$ cat src/rtl/cpu_pkg.sv
// Shared CPU definitions: NZCV flag layout, zero-register index and datapath defaults.
package cpu_pkg;

  localparam int DEF_WIDTH = 64;
  localparam int DEF_RADDR = 5;

  localparam logic [4:0] XZR = 5'd31;

  localparam int FLAG_N = 3;
  localparam int FLAG_Z = 2;
  localparam int FLAG_C = 1;
  localparam int FLAG_V = 0;

  typedef struct packed {
    logic n;
    logic z;
    logic c;
    logic v;
  } nzcv_t;

endpackage

$ cat src/rtl/zero_detect64.sv
// 64-input NOR as a 16 -> 4 -> 1 tree of 4-input OR gates with a final inversion,
// mirroring the gate-level structure of the ALU.
module zero_detect64 (
  input  logic [63:0] data,
  output logic        zero
);

  logic [15:0] or_l1;
  logic [3:0]  or_l2;
  logic        any_set;

  for (genvar i = 0; i < 16; i++) begin : g_l1
    assign or_l1[i] = |data[4*i +: 4];
  end

  for (genvar j = 0; j < 4; j++) begin : g_l2
    assign or_l2[j] = |or_l1[4*j +: 4];
  end

  assign any_set = |or_l2;
  assign zero    = ~any_set;

endmodule

$ cat src/rtl/ex_mem_stage.sv
// EX/MEM pipeline register with the architectural NZCV flag register.
// Priority on each edge: reset > flush > stall > load.
module ex_mem_stage
  import cpu_pkg::*;
#(
  parameter int WIDTH = DEF_WIDTH,
  parameter int RADDR = DEF_RADDR
) (
  input  logic             clk,
  input  logic             reset,
  input  logic             stall,
  input  logic             flush,
  input  logic             ex_valid,
  input  logic [WIDTH-1:0] ex_result,
  input  logic             ex_carry,
  input  logic             ex_overflow,
  input  logic             ex_set_flags,
  input  logic [WIDTH-1:0] ex_store_data,
  input  logic [RADDR-1:0] ex_rd,
  input  logic             ex_reg_write,
  input  logic             ex_mem_read,
  input  logic             ex_mem_write,
  output logic             ex_zero,
  output logic             mem_valid,
  output logic [WIDTH-1:0] mem_result,
  output logic [WIDTH-1:0] mem_store_data,
  output logic [RADDR-1:0] mem_rd,
  output logic             mem_reg_write,
  output logic             mem_mem_read,
  output logic             mem_mem_write,
  output logic [3:0]       flags
);

  nzcv_t flags_q;
  logic  load;
  logic  rd_is_xzr;

  zero_detect64 u_zero_detect (
    .data (ex_result),
    .zero (ex_zero)
  );

  assign load      = !flush && !stall;
  assign rd_is_xzr = (ex_rd == RADDR'(XZR));

  // Data fields are left untouched by a flush; the cleared valid bit marks them dead.
  always_ff @(posedge clk) begin
    if (reset) begin
      mem_result     <= '0;
      mem_store_data <= '0;
      mem_rd         <= '0;
    end else if (load) begin
      mem_result     <= ex_result;
      mem_store_data <= ex_store_data;
      mem_rd         <= ex_rd;
    end
  end

  always_ff @(posedge clk) begin
    if (reset || flush) begin
      mem_valid     <= 1'b0;
      mem_reg_write <= 1'b0;
      mem_mem_read  <= 1'b0;
      mem_mem_write <= 1'b0;
    end else if (!stall) begin
      mem_valid     <= ex_valid;
      mem_reg_write <= ex_reg_write & ex_valid & ~rd_is_xzr;
      mem_mem_read  <= ex_mem_read & ex_valid;
      mem_mem_write <= ex_mem_write & ex_valid;
    end
  end

  always_ff @(posedge clk) begin
    if (reset) begin
      flags_q <= '0;
    end else if (load && ex_valid && ex_set_flags) begin
      flags_q.n <= ex_result[WIDTH-1];
      flags_q.z <= ex_zero;
      flags_q.c <= ex_carry;
      flags_q.v <= ex_overflow;
    end
  end

  assign flags = flags_q;

endmodule

$ cat config.mk
export PLATFORM = asap7
export DESIGN_NAME = ex_mem_stage
export DESIGN_NICKNAME = d
export VERILOG_FILES = /design/src/rtl/cpu_pkg.sv /design/src/rtl/zero_detect64.sv /design/src/rtl/ex_mem_stage.sv
export SDC_FILE = /design/constraint.sdc
export NUM_CORES = 1
export LEC_CHECK = 0
export ABC_AREA = 1
export BUFFER_PORTS_ARGS = -buffer_cell BUFx4_ASAP7_75t_R
export CAP_MARGIN = 20
export CORE_UTILIZATION = 54
export CORNER = BC
export CTS_CLUSTER_SIZE = 14
export DETAILED_ROUTE_END_ITERATION = 16
export PLACE_DENSITY = 0.95
export SLEW_MARGIN = 20
export SYNTH_ARGS = -nofsm -noshare
export SYNTH_HDL_FRONTEND = slang
export SYNTH_SLANG_ARGS = --single-unit
$ cat constraint.sdc
# times in ps, capacitances in fF
create_clock -name clk -period 262 [get_ports clk]
set_input_delay 52.4 -clock clk [delete_from_list [all_inputs] [get_ports clk]]
set_output_delay 52.4 -clock clk [all_outputs]
set_load 2 [all_outputs]
Word level (Yosys, flattened, before mapping)
Index checks and enable logic that the tools add are counted.
Widths: inputs -> output; s select.
{ "op_classes": {"bitwise_logic": 6, "n_reduce_logical": 7, "eq_ne": 1} }
{ "op_table": {"columns": ["op", "count"], "rows": [
  ["$reduce_or 64->1", 1],
  ["$eq 5x5->1 const B", 1],
  ["$and 1x1->1", 4],
  ["$logic_and 1x1->1", 3],
  ["$logic_not 1->1", 2],
  ["$not 1->1", 2],
  ["$logic_or 1x1->1", 1]
]} }
{ "totals": {"inputBits": 144, "out_inout_bits": 142, "reg_bits": 141} }

Logic depth before layout (Yosys ltp)
Gate-level depths: netlist of the first run.
{ "logic_depth": {"word_depth": 4, "depth_mapped": 7, "depth_no_buf": 7} }

Modules after synthesis
From an unflattened synthesis of the first run, not the netlist that was laid out.
{ "hier_totals": {"cells_unflattened": 693, "hier_area_um2": 87.451} }
{ "by_module_without_submodules": {"columns": ["module", "seq_area_each_um2", "n_inst", "area_each_um2", "cells_per_inst"], "rows": [
  ["ex_mem_stage", 41.116, 1, 81.881, 630],
  ["zero_detect64", 0.000, 1, 5.570, 63]
]} }

Worst setup path after synthesis of the first run
No wires, ideal clock.
{ "synth_timing": {"path_kind": "input-to-output", "from": "input ex_result[6]", "to": "output ex_zero", "path_buffers": 0, "slack_ps": 87.4, "path_stages": 7, "required_time_ps": 209.6, "t_arrival_ps": 122.2, "path_cell_list": "NOR2x1 > NAND2x1 > NOR2x1 > NAND2x1 > NOR2x1 > NAND2x1 > INVx1"} }
{ "synth_via": {"elab_chain_len": 2} }
{ "synth_lines": {"columns": ["item", "line_no", "source"], "rows": [
  ["start, declared", "ex_mem_stage.sv:14", "input logic [WIDTH-1:0] ex_result,"],
  ["$reduce_or 64->1", "zero_detect64.sv:20", "assign any_set = |or_l2;"],
  ["$not 1->1", "zero_detect64.sv:21", "assign zero = ~any_set;"],
  ["end, declared", "ex_mem_stage.sv:23", "output logic ex_zero,"]
]} }
No other way between the ends.

Worst setup path in the final report of the first run
{ "layout_timing": {"from": "input ex_result[2]", "to": "output ex_zero"} }
The elaborated chain is that of the path after synthesis.

==> results of run 1 <==
==> metrics by stage <==
stage	instances	hold slack (ps)	instance area, sq um	worst slack, ps
2_1_floorplan	815	44.0	92.5	87.4
3_3_place_gp	1165	46.0	122	45.5
3_5_place_dp	1165	45.9	122	44.8
4_1_cts	1196	9.65	129	43.9
5_1_grt	1196	7.95	129	36.6
6_report	1196	11.1	129	43.7
==> logic make-up after synthesis <==
group | synth area share [%]
AO/OA/AOI/OAI | 18.3
flip-flops | 44.4
buffers and inverters | 17.7
AND/OR/NAND/NOR | 19.6
==> power by group <==
| part | total, W | leakage (nW) | internal, W | switching, W |
|---|---|---|---|---|
| Combinational | 0.000410 | 54.6 | 0.000229 | 0.000182 |
| Sequential | 0.000890 | 22.8 | 0.000875 | 0.0000149 |
| Clock | 0.00110 | 6.90 | 0.000763 | 0.000333 |
==> worst max-delay path: stages <==
cell and delay, ps:
BUFx4 16, NOR2x1 9, NAND2x1 14, NOR2x1 10
NAND2x1 11, NOR2x1 11, NAND2x1 14, INVx1 7
BUFx4 19
==> worst paths after layout <==
check	slack [ps]	from	endpoint	depth (start not counted)
worst max-delay path	44	ex_result[2]	ex_zero	9
worst min-delay path	11	ex_overflow	flags[0]	2
worst min register to register	47	flags[2]	flags[2]	2
worst max register to register	175	mem_mem_write	mem_mem_write	3
==> registers in the layout, summed over array words and instances, names as in the netlist <==
register,count
mem_mem_write,1
mem_valid,1
mem_store_data,64
mem_rd,5
mem_result,64
mem_mem_read,1
flags,4
mem_reg_write,1
==> routing by layer <==
metal,wire (um),up-vias
M1,-,2966
M4,335,141
M3,914,513
M6,0,0
M5,136,0
M2,727,3620
M7,0,-
==> cell usage in the layout (no fill, tap or decap), types with 3 or more instances in the layout <==
cell type    n
BUFx10      16
BUFx6f       6
INVx1      278
BUFx3        7
OA21x2       6
NOR2x1      43
AND3x1       3
BUFx12       3
NAND2x1    155
BUFx4      286
OA211x2    134
DFFHQNx1   141
BUFx24       6
==> cell type report <==
| cell class | count | area (sq um) |
|---|---|---|
| clock inverter | 2 | 0.146 |
| multi-input combinational | 351 | 35.0 |
| timing repair buffer | 298 | 30.6 |
| fill | 779 | 39.8 |
| clock buffer | 29 | 6.95 |
| inverter | 279 | 12.2 |
| tap | 96 | 2.80 |
| sequential | 141 | 41.1 |
==> impl_metrics.tcl, run 1 <==
set metrics [dict create \
    wl_per_cell_um 1.77 \
    rows 48 \
    synth_top_area_cell "DFFHQNx1" \
    status "complete, no violations" \
    ys_top_cells_by_area "DFFHQNx1 (44%), OA211x2 (17%), NAND2x1 (15%), INVx1 (13%), NOR2x1 (4.1%)" \
    vias 7240 \
    hpwl_um 1670 \
    setup_viol 0 \
    die_height_um 15.1 \
    syn_nets 959 \
    io_buffer_count 285 \
    antenna_cells 0 \
    clock_latency_ps 61 \
    yosysTopAreaCellShare_pct 44.4 \
    grt.busiest_layer "M2" \
    clk_pin_slew_worst_paths_ps 12 \
    worstPathArrival_ps 166 \
    slew_violations 0 \
    postCtsSetupBuffers 0 \
    drt-total-wl_um 2110 \
    hold_class "input pin to flip-flop" \
    avgSynthCellArea_sq_um 0.114 \
    cts_tree "done" \
    postRouteAntennaNets 0 \
    yosysMostFrequentCell "INVx1" \
    grtUsagem4_pct 6.91 \
    die_area_sq_um 228 \
    cts_resized 0 \
    start_util_pct 54.9 \
    min_period_over_period_pct 83.3 \
    synthFlopType "DFFHQNx1" \
    first_iter_violations 247 \
    nets 1232 \
    holdBufCountCts 0 \
    gp_congestion 0.577 \
    syn_to_final_growth_pct 39.3 \
    min_period_ps 218 \
    root_buffer "BUFx4" \
    grt_use_total_pct 11.5 \
    synth-seq-cells 141 \
    drive_above_1_share_pct 43.0 \
    worst_ep_required_time_ps 210 \
    synth_area_sq_um 92.5 \
    p_per_area_mw_per_mm2 18600 \
    drc_errors 0 \
    critPathCaptureType "output pin" \
    cts_sinks 141 \
    p_leak_nw 84.3 \
    grt_setup_unrepaired "no" \
    numCtsBuffers 17 \
    num_io_pins 286 \
    grt-ovfl-total 0 \
    core_sq_um 169 \
    postSynthCellCount 815 \
    vias_per_cell 6.05 \
    total_power_w 0.00240 \
    dr.pass1.iters 4 \
    grt_max_degree 73 \
    ys_seq_area_share_pct 44.4 \
    critical_path.max_fanout 2 \
    use_m2_pct 23.6 \
    fin_skew_ps 0 \
    final_util_pct 76.4 \
    max_freq_mhz 4580 \
    grt_pass1_wl_um 3360 \
    tightest_slew_ps 135 \
    yosysUniqueCellTypes 17 \
    relSlewSlack_pct 57.7 \
    async_flop_share_pct 0 \
    timing_hold_violations_final 0 \
    clk_path_buf_depth 2 \
    yosys_warnings 1 \
    setup_tns_ps 0 \
    htreeDepth 4 \
    critPathKind "input pin to output pin" \
    start_kind "input pin" \
    yosys-top-cells-count "INVx1 (279), NAND2x1 (155), DFFHQNx1 (141), OA211x2 (134), NOR2x1 (43)" \
    m3_usage_pct 21.2 \
    die-width_um 15.1 \
    drv_cap 0 \
    ir_drop_mv 7.11 \
    grt_pass1_vias 7257 \
]
Note: power is estimated with default switching activity, not from simulation.
==> inputs of run 2 (changes only) <==
CORE_UTILIZATION = 50   (was 54)
PLACE_DENSITY = 0.93   (was 0.95)
clock period = 220 ps   (was 262 ps; I/O delays follow)
==> run 2 against run 1 <==
Against the previous run: cell area increased by 0.98%; combinational power is 20% higher; wire length down 0.90%; sequential cell count unchanged; global-route usage down 0.93 points; sequential power increased by 19%; clock power rose by 23%; cell count grew 0.84%; setup slack worse by 24 ps; critical path type unchanged; power increased by 21%.
==> impl_metrics.tcl, run 2 (synthesis gave the netlist of run 1 again) <==
set metrics [dict create \
    status "complete, no violations" \
    rows 50 \
    nets 1237 \
    wl_m2_um 749 \
    hpwl_um 1650 \
    final_common_cell "BUFx4" \
    holdWs_ps 4.15 \
    dr.pass1.iters 3 \
    start_kind "input pin" \
    design_area_sq_um 130 \
    reg2reg_depth 3 \
    p_leak_nw 84.9 \
    worstHoldEndpoint "flags[3]" \
    gp_congestion 0.573 \
    first_iter_violations 196 \
    worst_ep_required_time_ps 176 \
    route.m3.wl_um 891 \
    htreeDepth 4 \
    grt_pass1_wl_um 3300 \
    drive_above_1_share_pct 43.3 \
    vias_per_cell 5.85 \
    antenna_cells 0 \
    clock_latency_ps 60 \
    reg2reg_setup_slack_ps 134 \
    cts_tree "done" \
    grt_use_total_pct 10.5 \
    drc_errors 0 \
    r2r-end "mem_mem_read" \
    dpl_cell_area_sq_um 122 \
    min_period_ps 201 \
    relSlewSlack_pct 49.5 \
    grt_max_degree 92 \
    slew_violations 0 \
    cts_sinks 141 \
    ir_drop_mv 8.78 \
    critPathKind "input pin to output pin" \
    fin_skew_ps 0 \
    p_per_area_mw_per_mm2 22300 \
    largestRegisters "mem_result (64), mem_store_data (64), mem_rd (5)" \
    io_buffer_count 285 \
    r2r-start "mem_mem_read" \
    setup_viol 0 \
    drt-total-wl_um 2100 \
    grt_pass1_vias 6900 \
    num_io_pins 286 \
    postCtsSetupBuffers 0 \
    wl_m4_um 314 \
    max_freq_mhz 4980 \
    hp-start "ex_result[63]" \
    worstPathArrival_ps 157 \
    timing_hold_violations_final 0 \
    drv_cap 0 \
    tightest_slew_ps 162 \
    die_area_sq_um 243 \
    clk_pin_slew_worst_paths_ps 13 \
    min_period_over_period_pct 91.2 \
    postRouteAntennaNets 0 \
    vias 7053 \
    start_util_pct 50.6 \
    holdPathStages 2 \
    hold_class "input pin to flip-flop" \
    die-width_um 15.6 \
    root_buffer "BUFx4" \
    die_height_um 15.6 \
    core_sq_um 183 \
    critical_path.max_fanout 2 \
    grt-ovfl-total 0 \
    grt_setup_unrepaired "no" \
    clk_path_buf_depth 2 \
    final_cell_mix "BUFx4 (286), INVx1 (278), NAND2x1 (155), DFFHQNx1 (141), OA211x2 (134)" \
    numCtsBuffers 17 \
    syn_to_final_growth_pct 40.6 \
    wl_per_cell_um 1.74 \
    critPathCaptureType "output pin" \
    setup_tns_ps 0 \
]
## run 2: area by class of cell
type	instances	area (sq um)
clock inverter	3	0.758
sequential	141	41.1
timing repair buffer	303	31.0
inverter	279	12.2
fill	848	52.9
clock buffer	29	7.04
tap	100	2.92
multi-input combinational	351	35.0
## run 2: power by group
| part | switching [W] | total (W) | leakage [nW] | internal [W] |
|---|---|---|---|---|
| Sequential | 0.0000174 | 0.00106 | 22.8 | 0.00104 |
| Combinational | 0.000216 | 0.000490 | 54.9 | 0.000274 |
| Clock | 0.000422 | 0.00135 | 7.18 | 0.000926 |
## run 2: repair_timing
action	CTS	global route
gates resized for setup	0	0
hold buffers	0	3
hold endpoints to repair	0	3
## run 2: worst max-delay path, stage by stage
cell	delay, ps
BUFx4	15
NOR2x1	11
NAND2x1	12
NOR2x1	11
NAND2x1	10
NOR2x1	11
NAND2x1	15
INVx1	7
BUFx4	19
## run 2: worst max path at each step
| stage | startpoint | end | slack (ps) | cells after the start |
|---|---|---|---|---|
| final | ex_result[10] | ex_zero | 19 | 9 |
| after global routing | ex_result[10] | ex_zero | 13 | 9 |
| after CTS | ex_result[2] | ex_zero | 19 | 9 |
| after detailed placement | ex_result[2] | ex_zero | 20 | 9 |
| after global placement | ex_result[10] | ex_zero | 19 | 9 |
| after floorplan | ex_result[6] | ex_zero | 62 | 7 |
## run 2: routing by layer
layer / global-route usage (%) / vias to the layer above / share of wire (%)
M1: - / 2978 / -
M2: 21.8 / 3453 / 36
M4: 6.33 / 144 / 15
M5: 4.77 / 0 / 6.7
M7: 0 / - / 0
M3: 19.2 / 478 / 43
M6: 0 / 0 / 0
## run 2: through the flow
stage                     util [%]  power [W]  setup WS (ps)  instances
final                         71.1    0.00290           19.3       1206
after CTS                     71.0    0.00291           19.2       1203
after floorplan                  -    0.00135           62.2        815
after global placement        66.7    0.00157           19.0       1171
after global routing          71.1    0.00296           13.2       1206
after detailed placement      66.7    0.00158           19.9       1171
